`config.mk`:
```
export PLATFORM = asap7
export DESIGN_NAME = ecc_point_add
export DESIGN_NICKNAME = d
export VERILOG_FILES = /design/src/rtl/ecc_point_add.sv
export SDC_FILE = /design/constraint.sdc
export NUM_CORES = 1
export LEC_CHECK = 0
export ABC_AREA = 1
export BUFFER_PORTS_ARGS = -buffer_cell BUFx4_ASAP7_75t_R
export CAP_MARGIN = 25
export CORE_ASPECT_RATIO = 0.7
export CORE_UTILIZATION = 65
export CORNER = BC
export DETAILED_ROUTE_END_ITERATION = 8
export PLACE_DENSITY = 0.95
export SYNTH_ARGS = -nofsm -noshare
export SYNTH_HDL_FRONTEND = slang
export SYNTH_SLANG_ARGS = --single-unit
```
`constraint.sdc`:
```
# times in ps, capacitances in fF
create_clock -name clk -period 3180 [get_ports clk]
set_input_delay 159 -clock clk [delete_from_list [all_inputs] [get_ports clk]]
set_output_delay 159 -clock clk [all_outputs]
set_load 1 [all_outputs]
```
`src/rtl/ecc_point_add.sv`:
```
// Elliptic-curve point add/double over GF(p) with one shared modular multiplier.
// The latency is fixed: out_valid rises in the cycle after the 20th edge following the accepted in_valid.
module ecc_point_add #(
  parameter int W     = 6,
  parameter int EXP_W = 6
) (
  input  logic         clk,
  input  logic         rst_n,
  input  logic         in_valid,
  input  logic [5:0]   in_Px,
  input  logic [5:0]   in_Py,
  input  logic [5:0]   in_Qx,
  input  logic [5:0]   in_Qy,
  input  logic [5:0]   in_prime,
  input  logic [5:0]   in_a,
  output logic         out_valid,
  output logic [5:0]   out_Rx,
  output logic [5:0]   out_Ry
);

  typedef enum logic [2:0] {IDLE, NUM, INV, SLOPE, RX, RY, OUT} state_t;

  state_t      state_q, state_d;
  logic [3:0]  cnt_q, cnt_d;

  logic [W-1:0] px_q, py_q, qx_q, qy_q, p_q, a_q;
  logic [W-1:0] num_q, den_q, acc_q, s_q, t_q, rx_q, ry_q;
  logic         out_valid_q;
  logic [W-1:0] out_rx_q, out_ry_q;

  function automatic logic [W-1:0] sub_mod(input logic [W-1:0] x, input logic [W-1:0] y,
                                           input logic [W-1:0] p);
    logic [W:0] sum;
    sum = {1'b0, x} + {1'b0, p} - {1'b0, y};
    return W'(sum % {1'b0, p});
  endfunction

  // Shared multiplier operand select
  logic [W-1:0]   mul_a, mul_b, mul_r;
  logic [2*W-1:0] prod;
  logic           dbl, exp_bit, degen;
  logic [W-1:0]   exp_v;
  logic [2:0]     bidx;

  assign dbl   = (px_q == qx_q) && (py_q == qy_q);
  assign degen = (den_q == '0);
  assign exp_v = p_q - W'(2);
  assign bidx  = 3'(EXP_W - 1) - cnt_q[3:1];
  assign exp_bit = exp_v[bidx];

  always_comb begin
    mul_a = '0;
    mul_b = '0;
    case (state_q)
      NUM:   begin mul_a = px_q;  mul_b = px_q; end
      INV:   begin mul_a = acc_q; mul_b = cnt_q[0] ? den_q : acc_q; end
      SLOPE: begin mul_a = num_q; mul_b = acc_q; end
      RX:    begin mul_a = s_q;   mul_b = s_q; end
      RY:    begin mul_a = s_q;   mul_b = sub_mod(px_q, rx_q, p_q); end
      default: ;
    endcase
  end

  assign prod  = mul_a * mul_b;
  assign mul_r = W'(prod % {{W{1'b0}}, p_q});

  logic [W+2:0] n3;
  logic [W:0]   y2;
  logic [W+1:0] rxs;
  assign n3  = ({3'b0, t_q} << 1) + {3'b0, t_q} + {3'b0, a_q};
  assign y2  = {py_q, 1'b0};
  assign rxs = {2'b0, t_q} + {1'b0, p_q, 1'b0} - {2'b0, px_q} - {2'b0, qx_q};

  always_ff @(posedge clk or negedge rst_n) begin
    if (!rst_n) begin
      state_q <= IDLE;
      cnt_q   <= '0;
    end else begin
      state_q <= state_d;
      cnt_q   <= cnt_d;
    end
  end

  always_comb begin
    state_d = state_q;
    cnt_d   = cnt_q + 4'd1;
    case (state_q)
      IDLE:  begin cnt_d = '0; if (in_valid) state_d = NUM; end
      NUM:   if (cnt_q == 4'd1)  begin cnt_d = '0; state_d = INV;   end
      INV:   if (cnt_q == 4'd11) begin cnt_d = '0; state_d = SLOPE; end
      SLOPE: begin cnt_d = '0; state_d = RX; end
      RX:    if (cnt_q == 4'd1)  begin cnt_d = '0; state_d = RY;    end
      RY:    if (cnt_q == 4'd1)  begin cnt_d = '0; state_d = OUT;   end
      OUT:   begin cnt_d = '0; state_d = IDLE; end
      default: begin cnt_d = '0; state_d = IDLE; end
    endcase
  end

  always_ff @(posedge clk or negedge rst_n) begin
    if (!rst_n) begin
      px_q <= '0; py_q <= '0; qx_q <= '0; qy_q <= '0; p_q <= '0; a_q <= '0;
      num_q <= '0; den_q <= '0; acc_q <= '0; s_q <= '0; t_q <= '0;
      rx_q <= '0; ry_q <= '0;
      out_valid_q <= 1'b0; out_rx_q <= '0; out_ry_q <= '0;
    end else begin
      out_valid_q <= 1'b0;
      out_rx_q    <= '0;
      out_ry_q    <= '0;
      case (state_q)
        IDLE: if (in_valid) begin
          px_q <= in_Px; py_q <= in_Py; qx_q <= in_Qx; qy_q <= in_Qy;
          p_q  <= in_prime; a_q <= in_a;
          acc_q <= W'(1);
        end
        NUM: begin
          if (cnt_q == 4'd0) begin
            t_q   <= mul_r;
            den_q <= dbl ? W'(y2 % {1'b0, p_q}) : sub_mod(qx_q, px_q, p_q);
            num_q <= sub_mod(qy_q, py_q, p_q);
          end else if (dbl) begin
            num_q <= W'(n3 % {3'b0, p_q});
          end
        end
        // Square on even slots, multiply by den on odd slots when the exponent bit is set
        INV: if (!cnt_q[0] || exp_bit) acc_q <= mul_r;
        SLOPE: s_q <= mul_r;
        RX: begin
          if (cnt_q == 4'd0) t_q <= mul_r;
          else               rx_q <= W'(rxs % {2'b0, p_q});
        end
        RY: begin
          if (cnt_q == 4'd0) t_q <= mul_r;
          else               ry_q <= sub_mod(t_q, py_q, p_q);
        end
        OUT: begin
          out_valid_q <= 1'b1;
          // A zero denominator means the point at infinity, encoded as (0,0)
          out_rx_q    <= degen ? '0 : rx_q;
          out_ry_q    <= degen ? '0 : ry_q;
        end
        default: ;
      endcase
    end
  end

  assign out_valid = out_valid_q;
  assign out_Rx    = 6'(out_rx_q);
  assign out_Ry    = 6'(out_ry_q);

endmodule

```
# After elaboration in Yosys (flattened, before gate mapping)
# Cells that the tools add are included.
# op_classes
n_addsub	16
multipliers	1
div_mod_pow	8
n_lt_le_gt_ge	1
eq_ne	16
n_mux	25
n_bitwise	1
reduce_logical	18
# ops
op	count
6-bit 2-to-1 mux	10
7-bit by 6-bit remainder unit with 7-bit output	5
6-bit case mux with 5 select lines	1
6-bit by 6-bit adder with 7-bit output	4
7-bit by 6-bit subtractor with 7-bit output	4
6-bit case mux with 4 select lines	1
3-bit case mux with 6 select lines	1
8-bit by 6-bit subtractor with 8-bit output	2
3-bit 2-to-1 mux	5
6-bit equality test	2
12-bit by 6-bit remainder unit with 12-bit output	1
6-bit by 6-bit multiplier with 12-bit output	1
2-bit != test, second input constant	6
6-bit case mux with 2 select lines	1
2-bit AND reduction	6
8-bit by 6-bit adder with 9-bit output	1
3-bit equality test, second input constant	3
9-bit by 6-bit remainder unit with 9-bit output	1
6-bit by 7-bit adder with 8-bit output	1
7-bit by 6-bit adder with 8-bit output	1
8-bit by 6-bit remainder unit with 8-bit output	1
4-bit 2-to-1 mux	2
4-bit case mux with 2 select lines	1
3-bit by 2-bit equality test with 1-bit output, second input constant	2
other kinds (21)	23
# totals
reg_bits	98
inputBits	39
out_inout_bits	13
elab_cells	104

# Logic depth before layout (Yosys ltp)
# depth
ltp_word	8
depth_mapped	148
depth_no_buf	139

# Least setup slack after synthesis
# No wires, ideal clock.
# synth_path
path_type	register -> register
from	register p_q[1]
to	register acc_q[1]
setup_ps	15.4
arrival_time_ps	2749.1
required_time_ps	3164.6
setup_slack_ps	415.5
path_stages_with_launch	136
n_path_buf	6
synth_period_minus_slack_ps	2764.5
path_cell_list	DFFASRHQNx1 > FAx1 > INVx1 > FAx1 > INVx1 > FAx1 > INVx1 > OA211x2 > OAI21x1 > AOI21x1 > INVx1 > AO31x2 > NOR2x1 > OAI21x1 > NOR2x1 > OAI21x1 > INVx1 > OAI21x1 > [100 not listed] > OAI21x1 > OAI21x1 > BUFx6f > NOR2x1 > OAI21x1 > AOI21x1 > INVx2 > AOI21x1 > NOR2x1 > NOR2x1 > FAx1 > NOR2x1 > OAI21x1 > OAI21x1 > BUFx6f > NAND2x1 > OAI21x1 > OAI21x1
# synth_via
elab_chain_cells	8
elab_cells_between_ends	14
classes_between	add/sub: 3; mul: 1; div: 2; eq/ne: 1; mux: 5; reduce/logical: 2
# synth_lines
element	line_no	rtl
from (decl)	26	logic [W-1:0] px_q, py_q, qx_q, qy_q, p_q, a_q;
from (signal assigned)	112	p_q <= in_prime; a_q <= in_a;
6-bit by 6-bit adder with 7-bit output	34	sum = {1'b0, x} + {1'b0, p} - {1'b0, y};
7-bit by 6-bit subtractor with 7-bit output	34	
7-bit by 6-bit remainder unit with 7-bit output	35	return W'(sum % {1'b0, p});
6-bit case mux with 5 select lines	54	case (state_q)
6-bit by 6-bit multiplier with 12-bit output	64	assign prod = mul_a * mul_b;
12-bit by 6-bit remainder unit with 12-bit output	65	assign mul_r = W'(prod % {{W{1'b0}}, p_q});
6-bit 2-to-1 mux	125	INV: if (!cnt_q[0] || exp_bit) acc_q <= mul_r;
6-bit case mux with 2 select lines	109	case (state_q)
to (signal assigned)	125	
to (decl)	27	logic [W-1:0] num_q, den_q, acc_q, s_q, t_q, rx_q, ry_q;
# Several ways; a longest one is shown, not always the timed one. The select of a mux whose other input is x is not followed.
# A chain may end at the register's enable or synchronous reset.

# Final worst setup path
# layout_path
from	register p_q[2]
to	register s_q[0]
# layout_via
elab_chain_cells	6
# layout_lines
element	line_no	rtl
6-bit by 6-bit adder with 7-bit output	34	
7-bit by 6-bit subtractor with 7-bit output	34	
7-bit by 6-bit remainder unit with 7-bit output	35	
6-bit case mux with 5 select lines	54	
6-bit by 6-bit multiplier with 12-bit output	64	
12-bit by 6-bit remainder unit with 12-bit output *	65	
to (signal assigned)	126	SLOPE: s_q <= mul_r;
to (decl)	27	
# Every way passes the cells marked *; elsewhere a longest branch is shown, timed or not.

==> results.md <==
Run status:
- The flow ran to the end, and the final reports show no timing, DRC or antenna violations.

Timing:
- The final worst-path cycle share is 0.954.
- The post-route worst hold slack is 39.7 ps.
- The worst max-slew margin expressed relative to the limit is 0.0264.
- The number of endpoints with negative hold slack in the final report is 0.
- The setup TNS after final layout is 0 ps.
- The minimum setup slack in the final design is 147 ps.
- Timing would allow up to 330 MHz.
- Setup violations remaining at the end of the flow were counted as 0.
- Setup repair after global routing left no endpoint under its margin.
- The final number of max-transition violations is 0.
- The clock arrives with 3.73 ps of skew.
- For the pin with the worst max-slew slack, the measured transition is 312 ps.
- For the finished layout, the period the worst path requires is 3033 ps.

Routing:
- The M2 wire length is 2.07 mm.
- The M4 wire length is 1.45 mm.
- The count of nets left with antenna violations once routing finished came out at 0.
- For this block, the routed nets add up to 7.14 mm of wire.
- The routed length on M3 is 3.43 mm.
- The uppermost layer routed is M6.
- In the routed layout, each cell is associated on average with a via count of 8.01.
- The number of design rule violations left after detail routing is 0.
- The detail-routed net length per standard cell is 2.43 µm.
- The initial detailed-routing violation count is 606.
- The first detailed-routing pass took 8 iterations.
- For this block, the via count after detailed routing is 23.6k.

Yosys:
- The most used flip-flop cell after synthesis is DFFASRHQNx1.
- In the synthesized netlist, the number of instances is 2696.
- The complex-gate fraction of the synthesized area is 0.274.
- The simple-gate share of the synthesized area is 0.313.
- Of the synthesized area, sequential elements account for 0.125.
- The cell area that synthesis handed to floorplanning was 296 µm².
- Of the total synthesized cell area, the portion taken by full adders, half adders and majority gates is 0.0988.
- The synthesized design contains 98 register bits.
- The mean post-synth cell area is 0.110 µm².
- By area, the combinational part of the netlist is dominated by simple AND/OR/NAND/NOR gates.
- For this run, the number of Yosys warnings is 1.
- The xor/xnor share of the synthesized area is 0.0933.
- The distinct cell type count of the synthesized netlist is 49.
- The proportion of synthesized flip-flops having asynchronous set or reset is 1.00.

Worst setup path:
- The flop-to-flop setup slack is 147 ps.
- The number of cells on the worst reg-to-reg path is 126.
- In this design, the stage delay of the slowest critical-path cell is 73 ps.
- The kind of launch point of the worst setup path is a flop.
- The startpoint identified for the worst register-to-register timing path is p_q[2]$_DFFE_PN0P_.
- The endpoint class of the critical path is a flop.
- The endpoint identified for the worst register-to-register timing path is s_q[0]$_DFFE_PN0P_.
- The maximum fanout along the worst path is 66.
- For this design, the slowest cell found on the critical path is DFFASRHQNx1.
- The critical path in this run is classified as reg -> reg.
- The number of buffers and inverters on the critical path is 27.
- For the worst setup path, the data arrival time is 3070 ps.
- Grouping stages by cell kind, the critical path spends the most delay in compound AO/OA/AOI/OAI gates.
- The required time reported for the critical path endpoint is 3216 ps.

Floorplan:
- The site row count is 65.
- The initial utilization of the core area, before any placement, comes to 0.663.
- The die is 19.9 µm tall.
- The full die area is 546 µm².
- 52 I/O pins were placed.
- The die outline width is 27.5 µm.
- The core area is 446 µm².

Finish:
- The final instance area is 306 µm².
- The fraction of layout instances using a drive strength above 1 is 0.198.
- The area of the multi-input gates is 231 µm².
- The number of fill cells in the layout is 1863.
- The number of nets in the final layout is 2949.
- The number of antenna diodes in the final layout is 0.
- Summing all flip-flop and latch instances after layout gives 37.1 µm².
- The layout overhead on the synthesized area is 3.39%.

Min path:
- The depth of the worst hold-timing path is 1.
- The tightest min-delay check is of the reg -> reg type.
- For hold timing, the worst endpoint is num_q[3]$_DFFE_PN0P_.
- The source of the worst hold timing path is num_q[3]$_DFFE_PN0P_.

Clock network:
- Buffers added to address setup during post-CTS repair amount to 0.
- The total number of clock tree sinks is 98.
- The number of hold buffers added after cts is 0.
- The H-tree level count is 3.
- The buffer levels on the longest clock path is 2.
- The number of CTS-inserted buffers is 9.
- The clock latency on the worst-skew pair is 47 ps.
- The TritonCTS clock tree is built.
- Clock-pin slew was measured on the worst setup and hold paths at 15 ps.
- The cell sitting at the root of the clock tree is a BUFx8.
- In this run, post-CTS repair resized a total of 0 instances.

Placed design:
- The last weighted congestion value of the routability-driven placer is 0.662.
- The count of port buffers added during placement is 51.
- The worst slack after detailed placement is 223 ps.
- The HPWL after detailed placement is 5.66 mm.
- The instance area at placement is 304 µm².

Global routing:
- The largest net degree at the start of global routing is 99.
- After global routing the overflow that remains totals 0.
- The total global routing track utilization is 0.158.
- The number of global-route vias before repair is 22.0k.
- The first global-routing pass estimated 11.2 mm of wire.

Flow run:
- Across the run, the number of max-cap violations was 0.
## Yosys cell counts (60+ instances only)
library cell	n	area [µm²]
INVx1	444	19.4
NAND2x1	364	31.8
NOR2x1	345	30.2
AOI21x1	227	26.5
OAI21x1	204	23.8
AO21x1	144	12.6
FAx1	133	27.1
XOR2x2	125	20.0
AND2x2	120	10.5
DFFASRHQNx1	98	37.1
OA21x2	96	9.80
BUFx2	60	4.37
## final cells by class
cell class | count | share of cell area
Tie cell | 98 | 0.0140
Clock buffer | 9 | 0.00514
Inverter | 457 | 0.0662
Clock inverter | 7 | 0.00272
Timing Repair Buffer | 63 | 0.0210
Sequential cell | 98 | 0.121
Tap cell | 163 | 0.0155
Multi-Input combinational cell | 2050 | 0.754
## state kept, by name, summed over array words and instances (netlist names)
| signal | flops |
|---|---|
| a_q | 6 |
| p_q | 6 |
| out_Rx | 6 |
| state_q | 3 |
| acc_q | 6 |
| t_q | 6 |
| qx_q | 6 |
| py_q | 6 |
| qy_q | 6 |
| out_valid | 1 |
| cnt_q | 4 |
| ry_q | 6 |
| px_q | 6 |
| rx_q | 6 |
| out_Ry | 6 |
| num_q | 6 |
| s_q | 6 |
| den_q | 6 |
## cells in the final DEF, fill, tap and decap left out, types with 6 or more instances in the layout
cell type,n
AO221x1,6
AOI21x1,227
NAND2x2,16
NOR2x1,345
MAJx2,16
OA211x2,8
NOR3x1,12
FAx1,133
XNOR2x2,44
BUFx8,9
AND4x1,8
INVx1,439
OA21x2,96
INVx2,17
AND2x2,120
NAND3x1,37
AO32x1,9
OAI22x1,15
AOI22x1,8
TIEHIx1,98
BUFx3,9
OR2x2,15
OR4x1,14
XOR2x2,125
DFFASRHQNx1,98
OAI21x1,204
AO21x1,144
AND3x1,52
NAND2x1,364
BUFx4,51
## how the worst max path moves through the flow
stage	slack (ps)	to	start	depth (start not counted)
2_1_floorplan	415	acc_q[1]$_DFFE_PN0P_	p_q[1]$_DFFE_PN0P_	135
3_3_place_gp	323	s_q[4]$_DFFE_PN0P_	p_q[5]$_DFFE_PN0P_	127
3_5_place_dp	223	t_q[4]$_DFFE_PN0P_	p_q[5]$_DFFE_PN0P_	127
4_1_cts	215	s_q[0]$_DFFE_PN0P_	p_q[5]$_DFFE_PN0P_	128
5_1_grt	56	s_q[3]$_DFFE_PN0P_	p_q[5]$_DFFE_PN0P_	128
6_report	147	s_q[0]$_DFFE_PN0P_	p_q[2]$_DFFE_PN0P_	126
## per-stage QoR
stage / util / instances
CTS: 0.686 / 2945
detailed placement: 0.680 / 2929
finish: 0.686 / 2945
global route: 0.686 / 2945
floorplan: - / 2793
global placement: 0.680 / 2929
## routing by layer
metal	global-route usage	up-vias
M1	-	8324
M2	0.355	12500
M3	0.319	2497
M4	0.0724	258
M5	0.0212	18
M6	0	0
M7	0	-
## kinds of logic (layout without fill, tap and decap cells)
group / count (synthesis) / after routing
AND/OR/NAND/NOR: 999 / 999
AO/OA/AOI/OAI: 730 / 730
buffers and inverters: 547 / 536
XOR/XNOR: 172 / 172
adder cells (fa/ha/maj): 149 / 149
flip-flops: 98 / 98
other: 1 / 98
Power is not shown: default switching activity piles up to over one toggle a cycle in this logic, so the estimate is an artifact.
